==> config.mk <==
export PLATFORM = asap7
export DESIGN_NAME = tx_slv_arbiter
export DESIGN_NICKNAME = d
export VERILOG_FILES = /design/src/rtl/ppe_tx_arb_pkg.sv /design/src/rtl/tx_rr_pick.sv /design/src/rtl/tx_slv_arbiter.sv
export SDC_FILE = /design/constraint.sdc
export NUM_CORES = 1
export LEC_CHECK = 0
export BUFFER_PORTS_ARGS = -buffer_cell BUFx4_ASAP7_75t_R
export CORE_ASPECT_RATIO = 1.4
export CORE_UTILIZATION = 45
export CORNER = BC
export CTS_CLUSTER_DIAMETER = 25
export CTS_CLUSTER_SIZE = 16
export DETAILED_ROUTE_END_ITERATION = 10
export GPL_TIMING_DRIVEN = 1
export PLACE_DENSITY = 0.79
export SLEW_MARGIN = 20
export SYNTH_ARGS = -nofsm -noshare
export SYNTH_HDL_FRONTEND = slang
export SYNTH_SLANG_ARGS = --single-unit
==> constraint.sdc <==
# times in ps, capacitances in fF
create_clock -name clk -period 380 [get_ports clk]
set_clock_uncertainty 15 [all_clocks]
set_input_delay 38 -clock clk [delete_from_list [all_inputs] [get_ports clk]]
set_output_delay 38 -clock clk [all_outputs]
set_load 3 [all_outputs]
==> src/rtl/ppe_tx_arb_pkg.sv <==
// Shared types and default sizing for the ppe transmit-path slave arbiter.
// arb_state_e : arbiter FSM states
// *_DEF       : default parameter values for tx_slv_arbiter
// idw_of      : grant-index width for a given requester count (never below 1)
package ppe_tx_arb_pkg;

    typedef enum logic {
        IDLE = 1'b0,
        BUSY = 1'b1
    } arb_state_e;

    localparam int NUM_REQ_DEF   = 4;
    localparam int DW_DEF        = 32;
    localparam int STALL_MAX_DEF = 1024;

    function automatic int idw_of(input int n);
        return (n <= 2) ? 1 : $clog2(n);
    endfunction

endpackage

==> src/rtl/tx_rr_pick.sv <==
// Combinational round-robin picker.
// Finds the first set bit of req, starting at position ptr and wrapping
// past N-1 back to 0. The search rotates req so ptr lands at bit 0,
// priority-encodes the lowest set bit, then adds ptr back modulo N.
// Ports:
//   req   : request vector
//   ptr   : highest-priority position (expected < N)
//   found : at least one request set
//   idx   : index of the chosen request (0 when found=0)
module tx_rr_pick #(
    parameter int N  = 4,
    parameter int IW = 2
) (
    input  logic [N-1:0]  req,
    input  logic [IW-1:0] ptr,
    output logic          found,
    output logic [IW-1:0] idx
);

    localparam logic [IW:0] N_V = (IW+1)'(N);

    logic [2*N-1:0] dbl;
    logic [N-1:0]   rot;
    logic [IW-1:0]  off;
    logic [IW:0]    sum;

    always_comb begin
        dbl = {req, req} >> ptr;
        rot = dbl[N-1:0];
        off = '0;
        for (int j = N - 1; j >= 0; j--) begin
            if (rot[j]) off = IW'(j);
        end
        found = |rot;
        sum   = {1'b0, ptr} + {1'b0, off};
        if (sum >= N_V) sum = sum - N_V;
        idx = found ? sum[IW-1:0] : '0;
    end

endmodule

==> src/rtl/tx_slv_arbiter.sv <==
// Packet-level round-robin arbiter sharing one tx slave port among NUM_REQ
// requesters. A grant is held from the first beat through the beat carrying
// last, so packets never interleave. In BUSY the owner is muxed straight
// through to the slave with no register stage. A watchdog flags a slave
// that withholds async_rdy for STALL_MAX consecutive BUSY cycles.
//
// state | meaning
// IDLE  | no owner; arbitrate among current req_valid, register the pick
// BUSY  | gnt_id owns the port until its last beat handshakes
//
// Ports:
//   clk, rst             : clock, async active-high reset
//   req_valid/data/last  : per-requester beat (requester i at [i*DW +: DW])
//   req_ready            : per-requester beat accepted
//   async_en/tx_data/tx_last, async_rdy : slave-side beat handshake
//   gnt_id, busy         : current owner, packet in progress
//   stall_err, stall_clr : sticky watchdog flag and its clear
module tx_slv_arbiter
    import ppe_tx_arb_pkg::*;
#(
    parameter int  NUM_REQ   = NUM_REQ_DEF,
    parameter int  DW        = DW_DEF,
    parameter int  STALL_MAX = STALL_MAX_DEF,
    localparam int IDW       = idw_of(NUM_REQ)
) (
    input  logic                  clk,
    input  logic                  rst,
    input  logic [NUM_REQ-1:0]    req_valid,
    input  logic [NUM_REQ*DW-1:0] req_data,
    input  logic [NUM_REQ-1:0]    req_last,
    output logic [NUM_REQ-1:0]    req_ready,
    output logic                  async_en,
    output logic [DW-1:0]         tx_data,
    output logic                  tx_last,
    input  logic                  async_rdy,
    output logic [IDW-1:0]        gnt_id,
    output logic                  busy,
    output logic                  stall_err,
    input  logic                  stall_clr
);

    // Counter only has to reach STALL_MAX-1 before it saturates.
    localparam int             SCW      = $clog2(STALL_MAX);
    localparam logic [SCW-1:0] STALL_TC = SCW'(STALL_MAX - 1);
    localparam logic [IDW-1:0] LAST_ID  = IDW'(NUM_REQ - 1);

    arb_state_e     state, state_nxt;
    logic [IDW-1:0] rr_ptr, rr_ptr_nxt, gnt_nxt;
    logic           pick_found;
    logic [IDW-1:0] pick_idx;
    logic [SCW-1:0] stall_cnt;
    logic           hs;

    tx_rr_pick #(
        .N  (NUM_REQ),
        .IW (IDW)
    ) u_pick (
        .req   (req_valid),
        .ptr   (rr_ptr),
        .found (pick_found),
        .idx   (pick_idx)
    );

    always_ff @(posedge clk or posedge rst) begin
        if (rst) begin
            state  <= IDLE;
            rr_ptr <= '0;
            gnt_id <= '0;
        end else begin
            state  <= state_nxt;
            rr_ptr <= rr_ptr_nxt;
            gnt_id <= gnt_nxt;
        end
    end

    always_comb begin
        state_nxt  = state;
        rr_ptr_nxt = rr_ptr;
        gnt_nxt    = gnt_id;
        async_en   = 1'b0;
        tx_data    = '0;
        tx_last    = 1'b0;
        req_ready  = '0;
        case (state)
            IDLE: begin
                if (pick_found) begin
                    state_nxt = BUSY;
                    gnt_nxt   = pick_idx;
                end
            end
            BUSY: begin
                async_en          = req_valid[gnt_id];
                tx_data           = req_data[gnt_id*DW +: DW];
                tx_last           = req_last[gnt_id];
                req_ready[gnt_id] = async_rdy;
                if (async_en && async_rdy && tx_last) begin
                    state_nxt  = IDLE;
                    rr_ptr_nxt = (gnt_id == LAST_ID) ? '0 : gnt_id + 1'b1;
                end
            end
            default: state_nxt = IDLE;
        endcase
    end

    assign busy = (state == BUSY);
    assign hs   = async_en & async_rdy;

    // Watchdog: counts consecutive BUSY cycles without a handshake; the
    // packet keeps running after the flag sets.
    always_ff @(posedge clk or posedge rst) begin
        if (rst) begin
            stall_cnt <= '0;
            stall_err <= 1'b0;
        end else if (stall_clr) begin
            stall_cnt <= '0;
            stall_err <= 1'b0;
        end else if (!busy || hs) begin
            stall_cnt <= '0;
        end else if (stall_cnt == STALL_TC) begin
            stall_err <= 1'b1;
        end else begin
            stall_cnt <= stall_cnt + 1'b1;
        end
    end

endmodule

# Word-level counts from Yosys, hierarchy flattened
# Index checks and enable logic that the tools add are counted.
totals:
  register_bits: 16
  out_inout_bits: 42
  inputBits: 140
op_classes:
  eq_ne: 4
  n_addsub: 4
  muxes: 25
  order_cmp: 3
  shift: 2
  bitwise_logic: 3
  n_reduce_logical: 10
op_table:
  columns: ["cell", "n"]
  rows:
  - ["$shiftx A128 B8 Y32", 1]
  - ["$mux W32", 1]
  - ["$mux W10", 3]
  - ["$mux W2", 6]
  - ["$add A10 B1 Y10 const B", 1]
  - ["$eq A10 B10 Y1 const B", 1]
  - ["$mux W1", 10]
  - ["$shr A8 B2 Y4", 1]
  - ["$reduce_and A2 Y1", 3]
  - ["$and A4 B4 Y4", 1]
  - ["$bmux W1 S2", 2]
  - ["$mux W4", 1]
  - ["$reduce_or A4 Y1", 1]
  - ["$add A2 B2 Y3", 1]
  - ["$ge A3 B3 Y1 const B", 1]
  - ["$logic_and A1 B1 Y1", 3]
  - ["$lt A2 B3 Y1 const B", 1]
  - ["$ne A3 B3 Y1 const B", 1]
  - ["$add A2 B1 Y2 const B", 1]
  - ["$demux W1 S2", 1]
  - ["$eq A2 B2 Y1 const B", 1]
  - ["$ge A2 B1 Y1 const B", 1]
  - ["$ne A2 B2 Y1 const B", 1]
  - ["$pmux W1 S2", 1]
  - ["6 further kinds", 6]

# Logic depth before layout (Yosys ltp)
# Gate-level depths: netlist of the first run.
logic_depth:
  ltp_word: 8
  ltp_mapped: 7
  mapped_depth_nobuf: 5

# Modules after synthesis
# From an unflattened synthesis of the first run, not the netlist that was laid out.
unflattened:
  cells_unflattened: 326
  hier_area_um2: 34.059
modules_own_cells:
  columns: ["mod", "instances", "cells_each", "area_each_um2"]
  rows:
  - ["tx_slv_arbiter", 1, 311, 32.776]
  - ["tx_rr_pick", 1, 15, 1.283]

# Worst setup path before layout of the first run
# No wires, ideal clock.
synth_timing:
  kind: "flip-flop to output port"
  startpoint: "register gnt_id[0]"
  endpoint: "output port tx_data[24]"
  slack_ps: 149.4
  arrival_time_ps: 177.6
  path_stages_with_launch: 7
  cell_sequence: "DFFASRHQNx1 BUFx6f BUFx2 BUFx2 AND2x2 AO21x1 OA211x2"
synth_between:
  elab_chain_len: 2
synth_rtl:
  columns: ["element", "line", "text"]
  rows:
  - ["start: declaration", "tx_slv_arbiter.sv:36", "output logic [IDW-1:0] gnt_id,"]
  - ["start signal: assignment", "tx_slv_arbiter.sv:72", "gnt_id <= gnt_nxt;"]
  - ["$shiftx A128 B8 Y32", "tx_slv_arbiter.sv:93", "tx_data = req_data[gnt_id*DW +: DW];"]
  - ["$mux W32", "tx_slv_arbiter.sv:84", "case (state)"]
  - ["end: declaration", "tx_slv_arbiter.sv:33", "output logic [DW-1:0] tx_data,"]
# No other way between the ends.

# Worst setup path after layout of the first run
layout_timing:
  startpoint: "register gnt_id[0]"
  endpoint: "output port tx_data[21]"
# Same word-level chain as after synthesis.

==> results of run 1 <==
==> worst max-delay path, stage by stage, from the launching register on <==
cell and delay, ps:
DFFASRHQNx1 45, BUFx3 48, AND2x2 37, AO21x1 16, OR2x2 15, OA211x2 25, BUFx4 22
==> cell type report <==
type	instances	area, um2
Inverter	16	0.714
Tap cell	76	2.22
Multi-Input combinational cell	271	26.3
Timing Repair Buffer	186	18.9
Fill cell	450	21.1
Tie cell	16	0.700
Clock buffer	4	0.394
Sequential cell	16	6.07
==> through the flow <==
step                      total power [mW]  cell area (um2)
final                                 1.18             55.3
after global routing                  1.22             55.3
after CTS                             1.18             55.3
after detailed placement              1.14             54.9
after global placement                1.13             54.9
after floorplan                      0.826             36.0
==> power by group through the flow <==
| stage | Sequential (mW) | Clock [mW] | Combinational (mW) |
|---|---|---|---|
| after floorplan | 0.0833 | 0 | 0.742 |
| after global placement | 0.0882 | 0 | 1.04 |
| after detailed placement | 0.0886 | 0 | 1.05 |
| after CTS | 0.0872 | 0.0420 | 1.05 |
| after global routing | 0.0888 | 0.0437 | 1.09 |
| final | 0.0873 | 0.0426 | 1.05 |
==> cells in the mapped netlist, drive strengths merged <==
cell	number
XOR2	3
OA22	1
AO31	1
MAJ	1
AO222	1
DFFASRHQN	16
OR2	35
INV	16
NAND3	1
AOI211	1
OR4	4
NOR2	4
OA211	39
OR3	7
BUF	28
TIEHI	1
AOI22	1
NOR3	1
AO32	1
AO22	3
OAI21	5
AO21	67
OR5	1
NAND2	11
AND2	70
OA21	5
AND3	8
==> how the worst max path moves through the flow <==
stage / to / from / cells after the start
floorplan: tx_data[24] / gnt_id[0] / 6
global placement: tx_data[11] / gnt_id[0] / 6
detailed placement: tx_data[8] / gnt_id[0] / 6
CTS: tx_data[15] / gnt_id[0] / 6
global route: tx_data[28] / gnt_id[0] / 6
finish: tx_data[21] / gnt_id[0] / 6
==> routing by layer <==
layer,routed length [um],global-route usage,vias to the layer above
M7,0,0,-
M6,0,0,0
M5,128,0.0681,0
M4,187,0.0972,115
M3,518,0.240,288
M2,282,0.175,1820
M1,-,-,1490
==> flip-flops by register name, indices dropped and copies added, names as in the netlist <==
register   count
gnt_id         2
busy           1
rr_ptr         2
stall_err      1
stall_cnt     10
==> kinds of logic after synthesis <==
kind of cell,synth area share
flip-flops,0.172
AO/OA/AOI/OAI,0.365
XOR/XNOR,0.0140
other,0.00124
buffers and inverters,0.0814
AND/OR/NAND/NOR,0.363
adder cells (fa/ha/maj),0.00372
==> impl_metrics.tcl, run 1 <==
set metrics [dict create \
    status "complete, no violations" \
    leakage_nw 36.3 \
    rsz0062_at_grt "false" \
    synth_warnings 1 \
    path_clk_slew_ps 21 \
    gp_congestion 0.590 \
    wl_um 1120 \
    fin_crit_ps 318 \
    cts_tree "done" \
    ys_types 32 \
    clk_latency_ps 33 \
    tightest_slew_ps 166 \
    nets 650 \
    track_usage 0.117 \
    clkSinkCount 16 \
    powerDensity_nw_per_um2 21300 \
    reg2reg_to "stall_cnt[7]" \
    area_growth_pct 56.7 \
    diodes 0 \
    criticalPathCategory "reg2out" \
    yosysSeqAreaShare 0.172 \
    coreArea_um2 76.5 \
    fmax_mhz 3150 \
    swShare 0.408 \
    fin_tns_setup_ps 0 \
    drive_gt1_frac 0.684 \
    r2r_cells 6 \
    drv_cap 0 \
    io_pins 182 \
    setup_viol 0 \
    fin_hold_ws_ps 11.4 \
    cts_setup_buffers 0 \
    reg2reg_slack_ps 115 \
    p_seq_frac 0.074 \
    pwr-share-clk 0.036 \
    dr.pass1.iters 4 \
    max_slew_margin 0.481 \
    initial_core_util 0.462 \
    die_h_um 12.5 \
    cp-start-kind "flip-flop" \
    grt_pass1_wl_um 1760 \
    synth_top_cell_area_share 0.173 \
    reg2reg_from "gnt_id[0]" \
    yosysTopAreaCell "AND2x2" \
    critPathCaptureType "output port" \
    final_cell_mix "181 x BUFx4, 70 x AND2x2, 67 x AO21x1" \
    numCtsBuffers 3 \
    grt_pass1_vias 3996 \
    viasPerCell 6.35 \
    place_inst 581 \
    clk_path_buf_depth 2 \
    drt_iter0_drc 91 \
    synth-seq-cells 16 \
    hold_end "stall_err" \
    syn_area_um2 35.3 \
    finalCoreUtilization 0.723 \
    wire_per_inst_um 1.91 \
    syn_avg_cell_area_um2 0.106 \
    row_count 38 \
    power.internal_mw 0.697 \
    hold_path.class "in2reg" \
    dp_slack_ps 113 \
    final_cells 585 \
    finalWorstSetupSlack_ps 62.0 \
    drc_errors 0 \
    cp.required_ps 327 \
    die_w_um 9.49 \
    drt.antenna.violating_nets 0 \
    hold_buffers 0 \
    final_common_cell "BUFx4" \
    die_area_um2 118 \
    netlist_instances 332 \
    cts_max_level 1 \
    finalMaxSlewViolations 0 \
    holdPathStages 3 \
    num_vias 3713 \
    hp-start "stall_clr" \
    grt_max_degree 78 \
    peakVddDrop_uv 5030 \
    numPortBuffers 181 \
    critPathArrivalTime_ps 265 \
    timing.final.crit_share 0.837 \
    ctsRootBufferMaster "BUFx2" \
    p_switching_mw 0.479 \
    ys_top_cells_by_area "AND2x2 17%, DFFASRHQNx1 17%, AO21x1 17%" \
    cts.repair.resized 0 \
    dp_hpwl_um 934 \
    comb_power_share 0.890 \
    gr-total-overflow 0 \
    crit_fanout 77 \
    hold_viol_final 0 \
]
(Power assumes the default switching activity.)
==> inputs of run 2 (changes only) <==
Clock period 380 ps to 310 ps, I/O delays scaled along.
==> impl_metrics.tcl, run 2 (synthesis gave the netlist of run 1 again) <==
set metrics [dict create \
    die_h_um 12.5 \
    cts_tree "done" \
    peakVddDrop_uv 5880 \
    fin_hold_ws_ps 6.19 \
    hold_buffers 0 \
    viasPerCell 6.33 \
    clk_latency_ps 31 \
    grt_max_degree 49 \
    drv_cap 0 \
    slowest_stage "DFFASRHQNx1" \
    cts_setup_buffers 0 \
    diodes 0 \
    drc_errors 0 \
    num_vias 3709 \
    coreArea_um2 76.5 \
    nets 652 \
    initial_core_util 0.462 \
    tightest_slew_ps 95.4 \
    die_w_um 9.49 \
    multi_input_area_um2 26.3 \
    hold_end "stall_err" \
    fmax_mhz 3520 \
    track_usage 0.116 \
    dr.pass1.iters 4 \
    final_common_cell "BUFx4" \
    hp-start "stall_clr" \
    grt_pass1_wl_um 1760 \
    fin_crit_ps 284 \
    io_pins 182 \
    area_growth_pct 57.0 \
    numCtsBuffers 3 \
    status "complete, no violations" \
    ctsRootBufferMaster "BUFx2" \
    crit_fanout 44 \
    leakage_nw 36.5 \
    wl_um 1100 \
    regArea_um2 6.07 \
    critPathArrivalTime_ps 238 \
    largest_register "stall_cnt" \
    numPortBuffers 181 \
    slowest_delay_ps 48 \
    crit_path_cell_trace "BUFx3 -> AND2x2 -> AO21x1 -> OR2x2 -> OA211x2 -> BUFx4" \
    drive_gt1_frac 0.684 \
    largest_register_ff_count 10 \
    fill_cells 444 \
    top_regs "stall_cnt x10, gnt_id x2, rr_ptr x2" \
    hold_path.class "in2reg" \
    wire_per_inst_um 1.88 \
    cts_max_level 1 \
    gr-total-overflow 0 \
    timing.final.crit_share 0.917 \
    cp.required_ps 264 \
    fin_tns_setup_ps 0 \
    rsz0062_at_grt "false" \
    clkSinkCount 16 \
    drt_iter0_drc 86 \
    max_slew_margin 0.702 \
    reg2reg_to "stall_cnt[3]" \
    powerDensity_nw_per_um2 25700 \
    setup_viol 0 \
    reg2reg_slack_ps 64 \
    final_cell_mix "181 x BUFx4, 70 x AND2x2, 67 x AO21x1" \
    clk_path_buf_depth 2 \
    criticalPathCategory "reg2out" \
    holdPathStages 3 \
    hold_viol_final 0 \
    finalMaxSlewViolations 0 \
    die_area_um2 118 \
    cts.repair.resized 0 \
    grt_pass1_vias 3889 \
    row_count 38 \
    reg2reg_from "gnt_id[0]" \
    r2r_cells 6 \
    path_clk_slew_ps 19 \
    dp_hpwl_um 919 \
    gp_congestion 0.595 \
    cp-start-kind "flip-flop" \
    critPathCaptureType "output port" \
    drt.antenna.violating_nets 0 \
]
[run 2: how the worst max path moves through the flow]
stage | to | depth (start not counted) | slack, ps | from
after floorplan | tx_data[24] | 6 | 86 | gnt_id[0]
after global placement | tx_data[18] | 6 | 74 | gnt_id[0]
after detailed placement | stall_cnt[2] | 6 | 68 | gnt_id[0]
after CTS | tx_data[15] | 6 | 37 | gnt_id[0]
after global routing | tx_data[16] | 6 | 25 | gnt_id[0]
final | tx_data[23] | 6 | 26 | gnt_id[0]
[run 2: critical path, delay by kind of cell, from the launching register on]
| kind | cells | cell delay (ps) |
|---|---|---|
| buf+inv | 2 | 52 |
| flops | 1 | 48 |
| simple gates | 2 | 47 |
| compound gates | 2 | 40 |
[run 2: through the flow]
stage | utilization | area [um2] | std cells | power [mW] | setup WS, ps
after floorplan | - | 36.0 | 347 | 1.01 | 86.4
after global placement | 0.722 | 55.2 | 583 | 1.39 | 74.3
after detailed placement | 0.722 | 55.2 | 583 | 1.39 | 67.8
after CTS | 0.725 | 55.4 | 586 | 1.43 | 36.9
after global routing | 0.725 | 55.4 | 586 | 1.48 | 25.4
final | 0.725 | 55.4 | 586 | 1.42 | 25.9
[run 2: final cells by class]
type                            count  area share
Sequential cell                    16       0.109
Tap cell                           76      0.0400
Clock buffer                        3     0.00395
Inverter                           16      0.0129
Tie cell                           16      0.0126
Timing Repair Buffer              188       0.346
Multi-Input combinational cell    271       0.475
[run 2: report_power, final]
group | internal, mW | leakage (nW) | switching (mW)
Combinational | 0.743 | 34.6 | 0.541
Sequential | 0.0804 | 1.72 | 0.0250
Clock | 0.0132 | 0.130 | 0.0223
[run 2: per-layer routing]
layer | routed length, um | track usage | up-vias
M1 | - | - | 1493
M3 | 493 | 0.224 | 303
M4 | 195 | 0.0933 | 109
M7 | 0 | 0 | -
M5 | 122 | 0.0667 | 0
M2 | 292 | 0.193 | 1804
M6 | 0 | 0 | 0
